==> src/rtl/regfile_pkg.sv <==
// Shared constants and helpers for the multiport register file.
package regfile_pkg;

  localparam int REGFILE_DATA_W   = 8;
  localparam int REGFILE_NUM_REGS = 4;
  localparam int REGFILE_NUM_RD   = 2;

  // Widest word the byte-merge helper handles; callers cast to their own width.
  localparam int REGFILE_MAX_W  = 256;
  localparam int REGFILE_MAX_BE = REGFILE_MAX_W / 8;

  function automatic int rf_clog2(input int value);
    int r;
    r = 0;
    for (int i = 0; i < 31; i++) begin
      if ((1 << i) < value) r = i + 1;
    end
    return r;
  endfunction

  function automatic int rf_addr_w(input int num_regs);
    return (rf_clog2(num_regs) < 1) ? 1 : rf_clog2(num_regs);
  endfunction

  function automatic logic [REGFILE_MAX_W-1:0] rf_byte_merge(
    input logic [REGFILE_MAX_W-1:0]  old_v,
    input logic [REGFILE_MAX_W-1:0]  new_v,
    input logic [REGFILE_MAX_BE-1:0] be
  );
    logic [REGFILE_MAX_W-1:0] r;
    r = old_v;
    for (int k = 0; k < REGFILE_MAX_BE; k++) begin
      if (be[k]) r[8*k +: 8] = new_v[8*k +: 8];
    end
    return r;
  endfunction

endpackage

==> src/rtl/regfile_rdport.sv <==
// One registered read lane: range check, optional write bypass (REGFILE_BYPASS_EN),
// rd_data/rd_valid registers and a combinational per-lane error bit.
module regfile_rdport
  import regfile_pkg::*;
#(
  parameter  int DATA_W   = REGFILE_DATA_W,
  parameter  int NUM_REGS = REGFILE_NUM_REGS,
  localparam int ADDR_W   = rf_addr_w(NUM_REGS),
  localparam int BE_W     = DATA_W / 8
) (
  input  logic              sysclk,
  input  logic              rst_n,
  input  logic              clr,
  input  logic              wr_en,
  input  logic [ADDR_W-1:0] wr_addr,
  input  logic [DATA_W-1:0] wr_data,
  input  logic [BE_W-1:0]   wr_be,
  input  logic [DATA_W-1:0] regs [NUM_REGS],
  input  logic              rd_en,
  input  logic [ADDR_W-1:0] rd_addr,
  output logic [DATA_W-1:0] rd_data,
  output logic              rd_valid,
  output logic              rd_err
);

  logic              in_range;
  logic [DATA_W-1:0] stored;
  logic [DATA_W-1:0] rd_data_d;
  logic [DATA_W-1:0] rd_data_q;
  logic              rd_valid_q;

  assign in_range = int'(rd_addr) < NUM_REGS;
  assign stored   = in_range ? regs[rd_addr] : '0;

`ifdef REGFILE_BYPASS_EN
  // A same-edge write or clear is forwarded so the lane sees the post-edge contents.
  always_comb begin
    rd_data_d = stored;
    if (clr) begin
      rd_data_d = '0;
    end else if (wr_en && in_range && (wr_addr == rd_addr)) begin
      rd_data_d = DATA_W'(rf_byte_merge(REGFILE_MAX_W'(stored), REGFILE_MAX_W'(wr_data),
                                        REGFILE_MAX_BE'(wr_be)));
    end
  end
`else
  logic bypass_unused;
  assign bypass_unused = ^{clr, wr_en, wr_addr, wr_data, wr_be};

  always_comb begin
    rd_data_d = stored;
  end
`endif

  assign rd_err = rd_en && !in_range;

  always_ff @(posedge sysclk or negedge rst_n) begin
    if (!rst_n) begin
      rd_data_q  <= '0;
      rd_valid_q <= 1'b0;
    end else begin
      rd_valid_q <= rd_en;
      if (rd_en) rd_data_q <= rd_data_d;
    end
  end

  assign rd_data  = rd_data_q;
  assign rd_valid = rd_valid_q;

endmodule

==> src/rtl/regfile_multiport.sv <==
// Register file: one byte-enabled write port, NUM_RD registered read ports, sync clear.
// Build with REGFILE_BYPASS_EN to forward same-edge writes/clears to the read lanes.
module regfile_multiport
  import regfile_pkg::*;
#(
  parameter  int DATA_W   = REGFILE_DATA_W,
  parameter  int NUM_REGS = REGFILE_NUM_REGS,
  parameter  int NUM_RD   = REGFILE_NUM_RD,
  localparam int ADDR_W   = rf_addr_w(NUM_REGS),
  localparam int BE_W     = DATA_W / 8
) (
  input  logic                     sysclk,
  input  logic                     rst_n,
  input  logic                     clr,
  input  logic                     wr_en,
  input  logic [ADDR_W-1:0]        wr_addr,
  input  logic [DATA_W-1:0]        wr_data,
  input  logic [BE_W-1:0]          wr_be,
  input  logic [NUM_RD-1:0]        rd_en,
  input  logic [NUM_RD*ADDR_W-1:0] rd_addr,
  output logic [NUM_RD*DATA_W-1:0] rd_data,
  output logic [NUM_RD-1:0]        rd_valid,
  output logic                     addr_err
);

  logic [DATA_W-1:0] regs_q [NUM_REGS];
  logic [DATA_W-1:0] regs_d [NUM_REGS];
  logic              wr_in_range;
  logic [NUM_RD-1:0] rd_err;
  logic              addr_err_d;
  logic              addr_err_q;

  assign wr_in_range = int'(wr_addr) < NUM_REGS;

  // Clear wins over a same-cycle write; out-of-range writes are dropped.
  always_comb begin
    for (int i = 0; i < NUM_REGS; i++) regs_d[i] = regs_q[i];
    if (clr) begin
      for (int i = 0; i < NUM_REGS; i++) regs_d[i] = '0;
    end else if (wr_en && wr_in_range) begin
      regs_d[wr_addr] = DATA_W'(rf_byte_merge(REGFILE_MAX_W'(regs_q[wr_addr]),
                                              REGFILE_MAX_W'(wr_data),
                                              REGFILE_MAX_BE'(wr_be)));
    end
  end

  assign addr_err_d = (wr_en && !wr_in_range) || (|rd_err);

  always_ff @(posedge sysclk or negedge rst_n) begin
    if (!rst_n) begin
      for (int i = 0; i < NUM_REGS; i++) regs_q[i] <= '0;
      addr_err_q <= 1'b0;
    end else begin
      regs_q     <= regs_d;
      addr_err_q <= addr_err_d;
    end
  end

  assign addr_err = addr_err_q;

  for (genvar p = 0; p < NUM_RD; p++) begin : g_rd
    regfile_rdport #(
      .DATA_W   (DATA_W),
      .NUM_REGS (NUM_REGS)
    ) u_rdport (
      .sysclk   (sysclk),
      .rst_n    (rst_n),
      .clr      (clr),
      .wr_en    (wr_en),
      .wr_addr  (wr_addr),
      .wr_data  (wr_data),
      .wr_be    (wr_be),
      .regs     (regs_q),
      .rd_en    (rd_en[p]),
      .rd_addr  (rd_addr[p*ADDR_W +: ADDR_W]),
      .rd_data  (rd_data[p*DATA_W +: DATA_W]),
      .rd_valid (rd_valid[p]),
      .rd_err   (rd_err[p])
    );
  end

endmodule
==> config.mk <==
export PLATFORM = ihp-sg13g2
export DESIGN_NAME = regfile_multiport
export DESIGN_NICKNAME = d
export VERILOG_FILES = /design/src/rtl/regfile_pkg.sv /design/src/rtl/regfile_rdport.sv /design/src/rtl/regfile_multiport.sv
export SDC_FILE = /design/constraint.sdc
export NUM_CORES = 1
export LEC_CHECK = 0
export BUFFER_PORTS_ARGS = -buffer_cell sg13g2_buf_2
export CORE_ASPECT_RATIO = 1.25
export CORE_UTILIZATION = 58
export CTS_CLUSTER_DIAMETER = 120
export DETAILED_ROUTE_END_ITERATION = 10
export HOLD_SLACK_MARGIN = 0.02
export PLACE_DENSITY_LB_ADDON = 0.3
export SLEW_MARGIN = 20
export SYNTH_ARGS = -nofsm -noshare
export SYNTH_HDL_FRONTEND = slang
export SYNTH_SLANG_ARGS = --single-unit
==> constraint.sdc <==
create_clock -name sysclk -period 1.1 [get_ports sysclk]
set_input_delay 0.22 -clock sysclk [delete_from_list [all_inputs] [get_ports sysclk]]
set_output_delay 0.22 -clock sysclk [all_outputs]
set_load 0.02 [all_outputs]
==> results of run 1 <==
## stage by stage
stage	utilization	cell area, sq um	cells
after floorplan	-	5030	248
after global placement	0.639	5420	298
after detailed placement	0.639	5420	298
after CTS	0.658	5580	313
after global routing	0.658	5580	313
final	0.658	5580	313
## logic make-up after synthesis
group           Yosys count  synth area share
simple gates             83             0.156
flops                    50             0.487
compound gates           48            0.0901
mux                      40             0.208
buf+inv                  26            0.0577
other cells               1           0.00144
## metal layers
metal   global-route usage  share of wire
Metal2               0.207           0.54
Metal4                   0          0.034
Metal3               0.104           0.42
Metal5                   0              0
## area by class of cell
type | instances | area (sq um) | share of cell area
flip-flops and latches | 50 | 2450 | 0.439
multi-input cells | 171 | 2290 | 0.410
repair buffers | 75 | 668 | 0.120
clock buffers | 9 | 131 | 0.0234
clock inverters | 6 | 32.7 | 0.00585
tie cells | 1 | 7.26 | 0.00130
inverters | 1 | 5.44 | 0.000976
## worst max-delay path by stage
stage                                startpoint                          end  slack, ps  cells after the start
floorplan                            rd_addr[0]  g_rd[0].u_rdport.rd_data[0]        230                      3
global placement                          wr_en                    regs_q[2]        130                      5
detailed placement                        wr_en                   regs_q[18]        110                      5
CTS                 g_rd[1].u_rdport.rd_data[3]                  rd_data[11]        330                      1
global route                              wr_en                   regs_q[21]        260                      5
finish                                    wr_en                   regs_q[21]        320                      5
## placed cells by master, fill, tap and decap left out
cell type,netlist,final
buf_4,1,10
nor3_1,5,5
nor2b_1,4,4
a21oi_1,16,16
nor2_1,3,3
nand2_1,11,11
or3_1,6,6
mux2_1,24,24
o21ai_1,27,27
nand3b_1,2,2
or2_1,1,1
dfrbpq_1,50,50
nor2_2,1,1
a21o_1,5,5
nand3_1,23,23
inv_1,1,7
nor2b_2,1,1
and2_1,1,1
nand4_1,11,11
buf_1,7,26
and4_1,1,1
buf_2,14,46
nand2b_1,13,13
mux4_1,16,16
tielo,1,1
buf_8,2,2
## power breakdown
part / switching, W / internal (W)
sequential: 0.0000315 / 0.00253
clock: 0.000382 / 0.000318
combinational: 0.000187 / 0.000197
total: 0.000600 / 0.00304
## registers in the layout, indices dropped and copies added (netlist names)
signal,count
regs_q,32
g_rd.u_rdport.rd_data,16
g_rd.u_rdport.rd_valid,2
==> metrics.md, run 1 <==
| Metric | Value |
|---|---|
| Hold path depth | 1 |
| Die area | between 15000 and 20000 sq um |
| Final ANT Viol Nets | 0 |
| Measured slew at the worst slew-check pin | 241 ps |
| Bufs on Longest Clock Path | 2 |
| CTS tree | done |
| Slowest stage cell, crit path | buf_1 |
| Achievable frequency | 1290 MHz |
| Max-fanout violation count | 0 |
| Max_slew headroom | 0.904 |
| Root buf cell | buf_4 |
| CP Launch Type | input port |
| # IOs | 40 |
| Largest net degree at the start of global routing | 9 |
| Post-synthesis sequential area ratio | 0.487 |
| Initial antenna violation count | 0 |
| Synth warn | 1 |
| CP top delay family | buffers and inverters |
| N_diodes | 0 |
| Yosys reg bits | 50 |
| Remaining DRCs | 0 |
| Buffers plus inverters on the worst setup path | 3 |
| Critical-path cell list | buf_2 -> buf_2 -> buf_1 -> nand4_1 -> o21ai_1 |
| R2R depth | 3 |
| Nets | 330 |
| WL Metal2 | between 4000 and 5000 microns |
| Post-detail-place hpwl | 7190 microns |
| Syn avg cell area | slightly above 20 sq um |
| Cts-stage hold buffer count | 0 |
| Top cells by count, synth | dfrbpq_1 (50), o21ai_1 (27), mux2_1 (24) |
| FILL cells | 409 |
| CP max stage delay | 170 ps |
| Post-synth top area share | 0.487 |
| Pwr Total | 0.00364 W |
| H-tree depth | 3 |
| Pwr/cell area | 653 nW/um^2 |
| Final wirelength | approximately 9000 microns |
| R2r startpoint | regs_q[29] |
| Cells after Synth | 248 |
| Initial Util | 0.594 |
| I/O Buffers | 38 |
| Post-synthesis cell type count | 27 |
| Final min period | 776 ps |
| Most frequent CP cell | buf_2 |
| Max VDD drop | 4.90 mV |
| DP Worst Slack | 114 ps |
| Row count | 27 |
| Most frequent cell after synthesis | dfrbpq_1 |
| CP Max Fanout | 8 |
| Reg-to-Reg End | regs_q[21] |
| Ratio of cells with drive above 1 in the final layout | 0.192 |
| Gpl congestion | 0.486 |
| Critical path endpoint category | register |
| Area contributors post-synth | dfrbpq_1 (49%), mux4_1 (12%), mux2_1 (8.7%) |
| Syn nets | 269 |
| Post-CTS setup buffers | 0 |
| RSZ-0062 raised after global routing | false |
| Detail Route Metal3 WL | roughly 3700 microns |
| Clock sink total | 50 |
| Leading area contributor after synthesis | dfrbpq_1 |
| # setup viols final | 0 |
| TNS Setup | 0 ps |
| Clock Latency Late Sink | 220 ps |
| Core area | 8480 sq um |
| TritonCTS buffer count | 9 |
| DRT iter0 DRCs | about 130 |
| Vias | 2109 |
| Crit path DAT | 870 ps |
| GR Util All Layers | 0.0748 |
| Crit path required time | 1200 ps |
| Part of the cycle the worst path needs | 0.705 |
| Max-cap check violation count | 0 |
| Reg clk slew, reported paths | 50 ps |
| Via/cell ratio | 6.74 |
| WL/cell | roughly 28 microns |
| Number of gates resized after cts | 0 |
| Final hold viol count | 0 |
| Setup Crit Path Kind | in2reg |
| Hold worst-path end | g_rd[1].u_rdport.rd_valid |
| Status | complete, no violations |
| Hold Path Origin | rd_en[1] |
| Top_reg_cell synth | dfrbpq_1 |
| Leak | 211 nW |
| Hold/Removal Path Class | in2reg |
| Min Hold Slack | 140 ps |
| R2R setup slack | between 400 and 500 ps |
| Pre-antenna DRT Iters | 4 |
| Clk_skew | 4.19 ps |
| Overflow after GRT | 0 |
| Die Height | 139 microns |
| First-pass GRT wire length | between 10000 and 15000 microns |
| Tapcells | 0 |
| Metal4 WL | 295 microns |
| Vias in the first global route | between 2000 and 2500 |
| Post-Syn Area | 5030 sq um |
| Synth-to-layout area growth | 10.9% |
| Die X | around 120 microns |
| Max Slew Vio Count | 0 |
| Final worst-path setup slack | approximately 320 ps |
Power figures use the tool's default switching activity.
==> run 2: changes to the inputs <==
clock period = 0.8 ns   (was 1.1 ns; I/O delays follow)
==> run 2 against run 1 <==
Compared with the run above:
- cell count is 5.1% higher
- critical endpoint is now regs_q[29]
- via count about the same
- clock-buffer cell count unchanged
- register-to-register slack worse by 320 ps
- sequential share of layout area down 2.4 points
- sequential power increased by 37%
- utilization grew 3.8 points
- global-route usage up 0.19 points
- combinational power grew 55%
- clock power increased by 37%
- largest power group unchanged
- clock skew grew 1.5 ps
==> metrics.md, run 2 (synthesis results as in run 1) <==
| Metric | Value |
|---|---|
| GR Util All Layers | 0.0766 (+0.00186) |
| TNS Setup | 0 ps (unchanged) |
| Pre-antenna DRT Iters | 4 (unchanged) |
| Cell Int Power | 0.00424 W (+39%) |
| Max FFs per register | 32 (unchanged) |
| TritonCTS buffer count | 9 (unchanged) |
| R2R setup slack | 90 ps (-320 ps) |
| CP top delay family | flip-flops |
| N_diodes | 0 (unchanged) |
| Gpl congestion | 0.501 (+3.1%) |
| Comb pwr share | 0.117 (+0.012) |
| # setup viols final | 0 (unchanged) |
| I/O Buffers | 38 (unchanged) |
| WL/cell | 27.0 microns (-3.6%) |
| Reg-to-Reg End | regs_q[29] |
| Worst setup path endpoint | regs_q[29] |
| Largest net degree at the start of global routing | 9 (unchanged) |
| Flop pwr share | 0.694 (-0.009) |
| Die area | 16500 sq um (unchanged) |
| Measured slew at the worst slew-check pin | 181 ps (-60.0 ps) |
| RSZ-0062 raised after global routing | false |
| Tapcells | 0 (unchanged) |
| Core area | 8480 sq um (unchanged) |
| Bufs on Longest Clock Path | 2 (unchanged) |
| Post-CTS setup buffers | 0 (unchanged) |
| Ratio of cells with drive above 1 in the final layout | 0.231 (+0.0393) |
| Pwr/cell area | 860 nW/um^2 (+32%) |
| Part of the cycle the worst path needs | 0.886 |
| Commonest cells after routing, fill and taps aside | dfrbpq_1 (50), buf_2 (48), o21ai_1 (27) |
| Final ANT Viol Nets | 0 (unchanged) |
| CP max stage delay | 220 ps (+50 ps) |
| Cts-stage hold buffer count | 1 (+1) |
| Initial antenna violation count | 0 (unchanged) |
| Vias in the first global route | 2174 (+4.4%) |
| Vias | 2110 (+0.047%) |
| Critical path endpoint category | register |
| DRT iter0 DRCs | 125 (-5.3%) |
| Row count | 27 (unchanged) |
| CTS tree | done |
| Post-detail-place hpwl | 7330 microns (+1.9%) |
| Clock Latency Late Sink | 230 ps (about the same) |
| Hold/Removal Path Class | in2reg |
| Crit path required time | 910 ps (-290 ps) |
| Number of gates resized after cts | 0 (unchanged) |
| R2R depth | 3 (unchanged) |
| H-tree depth | 3 (unchanged) |
| CP Max Fanout | 4 (-4) |
| Synth-to-layout area growth | 17.2% |
| Final hold viol count | 0 (unchanged) |
| Final min period | slightly above 700 ps |
| Most common cell after layout, fill and taps aside | dfrbpq_1 |
| Max-cap check violation count | 0 (unchanged) |
| # IOs | 40 (unchanged) |
| Min Hold Slack | 116 ps (-24.4 ps) |
| Reg clk slew, reported paths | 50 ps (about the same) |
| Critical Path Start | regs_q[29] |
| CP Launch Type | register |
| Via/cell ratio | 6.41 (-4.8%) |
| Max VDD drop | 4.72 mV (-3.6%) |
| Die X | 118 microns (unchanged) |
| Crit path DAT | 810 ps (-60 ps) |
| Max_slew headroom | 0.928 (+0.0239) |
| R2r startpoint | regs_q[29] |
| Critical-path cell list | mux2_1 -> nor3_1 -> o21ai_1 |
| Clock share of power | 0.189 (-0.003) |
| Max Slew Vio Count | 0 (unchanged) |
| Overflow after GRT | 0 (unchanged) |
| Root buf cell | buf_4 |
| Die Height | 139 microns (unchanged) |
| First-pass GRT wire length | 14100 microns (+1.8%) |
| Leak | 199 nW (-5.3%) |
| Status | complete, no violations |
| Clock sink total | 50 (unchanged) |
| Final wirelength | 8890 microns (+1.3%) |
| Switch share | 0.164 (-0.000405) |
| Crit path depth | 3 (-2) |
| Max-fanout violation count | 0 (unchanged) |
| Remaining DRCs | 0 (unchanged) |
| Top reg by flops | regs_q |
| Setup Crit Path Kind | reg2reg |
| Buffers plus inverters on the worst setup path | 0 (-3) |
| Nets | 346 (+4.8%) |
| Initial Util | 0.594 (unchanged) |
| Sw power | 0.000832 W (+39%) |
| Clk_skew | 5.72 ps (+1.54 ps) |
| Achievable frequency | approximately 1400 MHz |
| Slowest stage cell, crit path | dfrbpq_1 |
## run 2: worst min-delay path by stage
stage,from,to,slack [ps],cells past startpoint
2_1_floorplan,rd_en[0],g_rd[0].u_rdport.rd_valid,190,0
3_3_place_gp,rd_en[0],g_rd[0].u_rdport.rd_valid,260,1
3_5_place_dp,rd_en[0],g_rd[0].u_rdport.rd_valid,260,1
4_1_cts,wr_data[1],regs_q[1],110,3
5_1_grt,wr_data[1],regs_q[1],90,3
6_report,wr_data[2],regs_q[2],120,3
## run 2: area by class of cell
cell class / instances / area, sq um
multi-input cells: 171 / 2290
tie cells: 1 / 7.26
flip-flops and latches: 50 / 2450
clock buffers: 9 / 131
fillers: 387 / 2580
repair buffers: 91 / 987
clock inverters: 6 / 32.7
inverters: 1 / 5.44
## run 2: power by group through the flow
| stage | clock [W] | combinational [W] | sequential [W] |
|---|---|---|---|
| 2_1_floorplan | 0 | 0.000351 | 0.00358 |
| 3_3_place_gp | 0 | 0.000574 | 0.00356 |
| 3_5_place_dp | 0 | 0.000588 | 0.00357 |
| 4_1_cts | 0.000983 | 0.000592 | 0.00352 |
| 5_1_grt | 0.00108 | 0.000634 | 0.00352 |
| 6_report | 0.000957 | 0.000592 | 0.00352 |
## run 2: layer usage
layer,global-route usage,vias to the layer above,wire [microns]
Metal1,-,1135,-
Metal2,0.205,930,5000
Metal3,0.112,45,3710
Metal4,0,0,175
Metal5,0,-,0
## run 2: worst register-to-register path: cells and delay by family (launching register included)
family / cells / stage delay [ps]
DFF: 1 / 220
AOI/OAI and AO/OA: 1 / 100
muxes: 1 / 130
and+or+nand+nor: 1 / 140
## run 2: stage by stage
| stage | cell area (sq um) | total power [W] | instances | setup WS, ps | utilization |
|---|---|---|---|---|---|
| 4_1_cts | 5900 | 0.00510 | 329 | 87.6 | 0.696 |
| 3_5_place_dp | 5720 | 0.00416 | 313 | -116 | 0.675 |
| 6_report | 5900 | 0.00507 | 329 | 91.5 | 0.696 |
| 2_1_floorplan | 5040 | 0.00393 | 248 | 32.0 | - |
| 3_3_place_gp | 5720 | 0.00414 | 313 | -75.4 | 0.675 |
| 5_1_grt | 5900 | 0.00524 | 329 | 34.5 | 0.696 |
==> run 3: changes to the inputs <==
SYNTH_HIERARCHICAL = 1   (was unset)
==> run 3 against run 2 <==
Compared with the run above:
- sequential cell count up 1
- cell count up 17%
- combinational power down 2%
- power up 1.0%
- die area up 5.9%
- global-route usage up 0.16 points
- via count up 15%
- cell area up 4.4%
- critical path depth unchanged
- sequential share of layout area down 0.95 points
- synthesized cell count up 23%
- highest routed layer is now Metal5
==> metrics.md, run 3 <==
| Metric | Value |
|---|---|
| Status | complete, no violations |
| Post-synth top area share | 0.459 (-0.0276) |
| Top_reg_cell synth | dfrbpq_1 |
| CP top delay family | flip-flops |
| Post-synthesis simple-gate area fraction | 0.154 (-0.00210) |
| Detail Route Metal3 WL | 3710 microns (-0.13%) |
| Pwr Total | 0.00512 W (+1.0%) |
| Compound-Gate Fraction of Synth Area | 0.142 (+0.0518) |
| Reg-to-Reg End | regs_q[30] |
| Core area | 9090 sq um (+7.3%) |
| Overflow after GRT | 0 (unchanged) |
| Max-fanout violation count | 0 (unchanged) |
| Post-Layout Cell Count | 384 (+17%) |
| Largest net degree at the start of global routing | 9 (unchanged) |
| Die X | 122 microns (+2.8%) |
| Crit path DAT | 830 ps (+20 ps) |
| CP Launch Type | register |
| Remaining DRCs | 0 (unchanged) |
| Clock sink total | 51 (+2.0%) |
| # setup viols final | 0 (unchanged) |
| Top reg by flops | regs_q |
| Final min period | 724 ps (+15.5 ps) |
| First-pass GRT wire length | 15200 microns (+7.9%) |
| Tapcells | 0 (unchanged) |
| Max Slew Vio Count | 0 (unchanged) |
| Post-synthesis sequential area ratio | 0.459 (-0.0276) |
| Final hold viol count | 0 (unchanged) |
| Hold Path Origin | rd_en[1] |
| Post-Syn Area | 5440 sq um (+8.1%) |
| TritonCTS buffer count | 9 (unchanged) |
| Die Height | 143 microns (+3.0%) |
| Initial antenna violation count | 0 (unchanged) |
| Final ANT Viol Nets | 0 (unchanged) |
| Area contributors post-synth | dfrbpq_1 (46%), mux2_1 (7.7%), o21ai_1 (7.2%) |
| N_diodes | 0 (unchanged) |
| Pre-antenna DRT Iters | 4 (unchanged) |
| Measured slew at the worst slew-check pin | 185 ps (+3.11 ps) |
| Row count | 28 (+3.7%) |
| Critical path endpoint category | register |
| Post-synthesis cell type count | 28 (+3.7%) |
| Max VDD drop | 7.15 mV (+51%) |
| Commonest cells after routing, fill and taps aside | dfrbpq_1 (51), buf_2 (48), o21ai_1 (43) |
| DRT iter0 DRCs | 168 (+34%) |
| Nets | 402 (+16%) |
| Clock Latency Late Sink | 230 ps (about the same) |
| # IOs | 40 (unchanged) |
| R2r startpoint | regs_q[14] |
| Die area | 17400 sq um (+5.9%) |
| Most common cell after layout, fill and taps aside | dfrbpq_1 |
| Gpl congestion | 0.469 (-6.3%) |
| CTS tree | done |
| WL Metal2 | 5290 microns (+5.8%) |
| Vias in the first global route | 2386 (+9.8%) |
| Via/cell ratio | 6.34 (-1.1%) |
| Max-cap check violation count | 0 (unchanged) |
| WL/cell | 24.5 microns (-9.4%) |
| Leak | 222 nW (+12%) |
| Crit path required time | 910 ps (about the same) |
| Most frequent cell after synthesis | dfrbpq_1 |
| Setup Crit Path Kind | reg2reg |
| Ratio of cells with drive above 1 in the final layout | 0.258 (+0.0268) |
| Reg clk slew, reported paths | 50 ps (about the same) |
| Syn avg cell area | 17.9 sq um (-12%) |
| Synth-to-layout area growth | 13.1% |
| Placed cell count | 369 (+18%) |
| Top cells by count, synth | dfrbpq_1 (51), o21ai_1 (43), mux2_1 (23), nand3_1 (23) |
| Min Hold Slack | 93.7 ps (-21.9 ps) |
| Max_slew headroom | 0.926 (-0.00124) |
| Clk_skew | 2.43 ps (-3.29 ps) |
| Post-CTS setup buffers | 0 (unchanged) |
| Synth warn | 5 (+4) |
| Achievable frequency | 1380 MHz (-2.1%) |
| R2R depth | 3 (unchanged) |
| Hold/Removal Path Class | in2reg |
| Mux cell area share after synthesis | 0.139 (-0.0686) |
| Critical-path cell list | mux2_2 -> nor3_1 -> o21ai_1 |
| Pwr/cell area | 832 nW/um^2 (-3.2%) |
| Root buf cell | buf_4 |
| Part of the cycle the worst path needs | 0.905 (+0.0194) |
| Buffers plus inverters on the worst setup path | 0 (unchanged) |
| RSZ-0062 raised after global routing | false |
| Syn nets | 325 (+21%) |
| H-tree depth | 3 (unchanged) |
| Post-detail-place hpwl | 7630 microns (+4.1%) |
| R2R setup slack | 80 ps (-20 ps) |
| Metal4 WL | 399 microns (+130%) |
| Max FFs per register | 32 (unchanged) |
| Hold path depth | 2 (-1) |
| CP max stage delay | 220 ps (about the same) |
| Yosys reg bits | 51 (+2.0%) |
| I/O Buffers | 39 (+2.6%) |
| Cells after Synth | 304 (+23%) |
| Final wirelength | 9400 microns (+5.8%) |
| Vias | 2436 (+15%) |
| Initial Util | 0.599 (+0.00469) |
| Leading area contributor after synthesis | dfrbpq_1 |
| Crit path depth | 3 (unchanged) |
| Hold worst-path end | g_rd[1].u_rdport/rd_data[1] |
| Xor/xnor share of the synthesized area | 0 (unchanged) |
| Main combinational cell family by area after synthesis | simple AND/OR/NAND/NOR gates |
| GR Util All Layers | 0.0782 (+0.00159) |
| Slowest stage cell, crit path | dfrbpq_1 |
| Bufs on Longest Clock Path | 2 (unchanged) |
| CP Max Fanout | 4 (unchanged) |
[run 3: cell types whose count changed after synthesis, moves of 16 or more]
cell	delta
mux2_2	+17
a22oi_1	+16
inv_1	+16
mux4_1	-16
o21ai_1	+16
[run 3: power by group]
group,switching [W],internal (W)
Sequential,0.0000417,0.00355
Clock,0.000526,0.000433
Combinational,0.000289,0.000289
Total,0.000857,0.00427
[run 3: metrics by stage]
stage	util	setup TNS (ps)	area [sq um]	setup WS, ps
after floorplan	-	0	5440	32.0
after global placement	0.656	-2310	5970	-96.7
after detailed placement	0.656	-2970	5970	-136
after CTS	0.674	0	6130	51.4
after global routing	0.677	0	6160	27.5
final	0.677	0	6160	76.0
[run 3: cells by family after synthesis]
logic type | count (synthesis)
multiplexers | 40
AND/OR/NAND/NOR | 88
AO/OA/AOI/OAI | 80
flip-flops | 51
other | 2
buffers and inverters | 43
[run 3: timing repair]
action	4_1_cts	5_1_grt
setup endpoints to repair	0	3
hold endpoints to repair	0	1
resized for setup	0	2
hold buffers	0	1
[run 3: per-layer routing]
layer,up-vias,part of all wire,track usage
Metal5,-,0.00043,0
Metal4,2,0.042,0
Metal3,83,0.39,0.108
Metal2,1073,0.56,0.217
Metal1,1278,-,-
[run 3: how the worst max path moves through the flow]
| stage | from | endpoint | slack (ps) |
|---|---|---|---|
| 2_1_floorplan | wr_addr[1] | regs_q[16] | 30 |
| 3_3_place_gp | wr_addr[1] | regs_q[0] | -100 |
| 3_5_place_dp | wr_addr[1] | regs_q[2] | -140 |
| 4_1_cts | regs_q[15] | regs_q[15] | 50 |
| 5_1_grt | regs_q[14] | regs_q[30] | 30 |
| 6_report | regs_q[14] | regs_q[30] | 80 |
[run 3: area by class of cell]
class	count	area (sq um)
Tie cell	2	14.5
Sequential cell	51	2500
Timing Repair Buffer	92	1010
Clock inverter	5	27.2
Multi-Input combinational cell	208	2380
Inverter	17	92.5
Fill cell	446	2940
Clock buffer	9	131
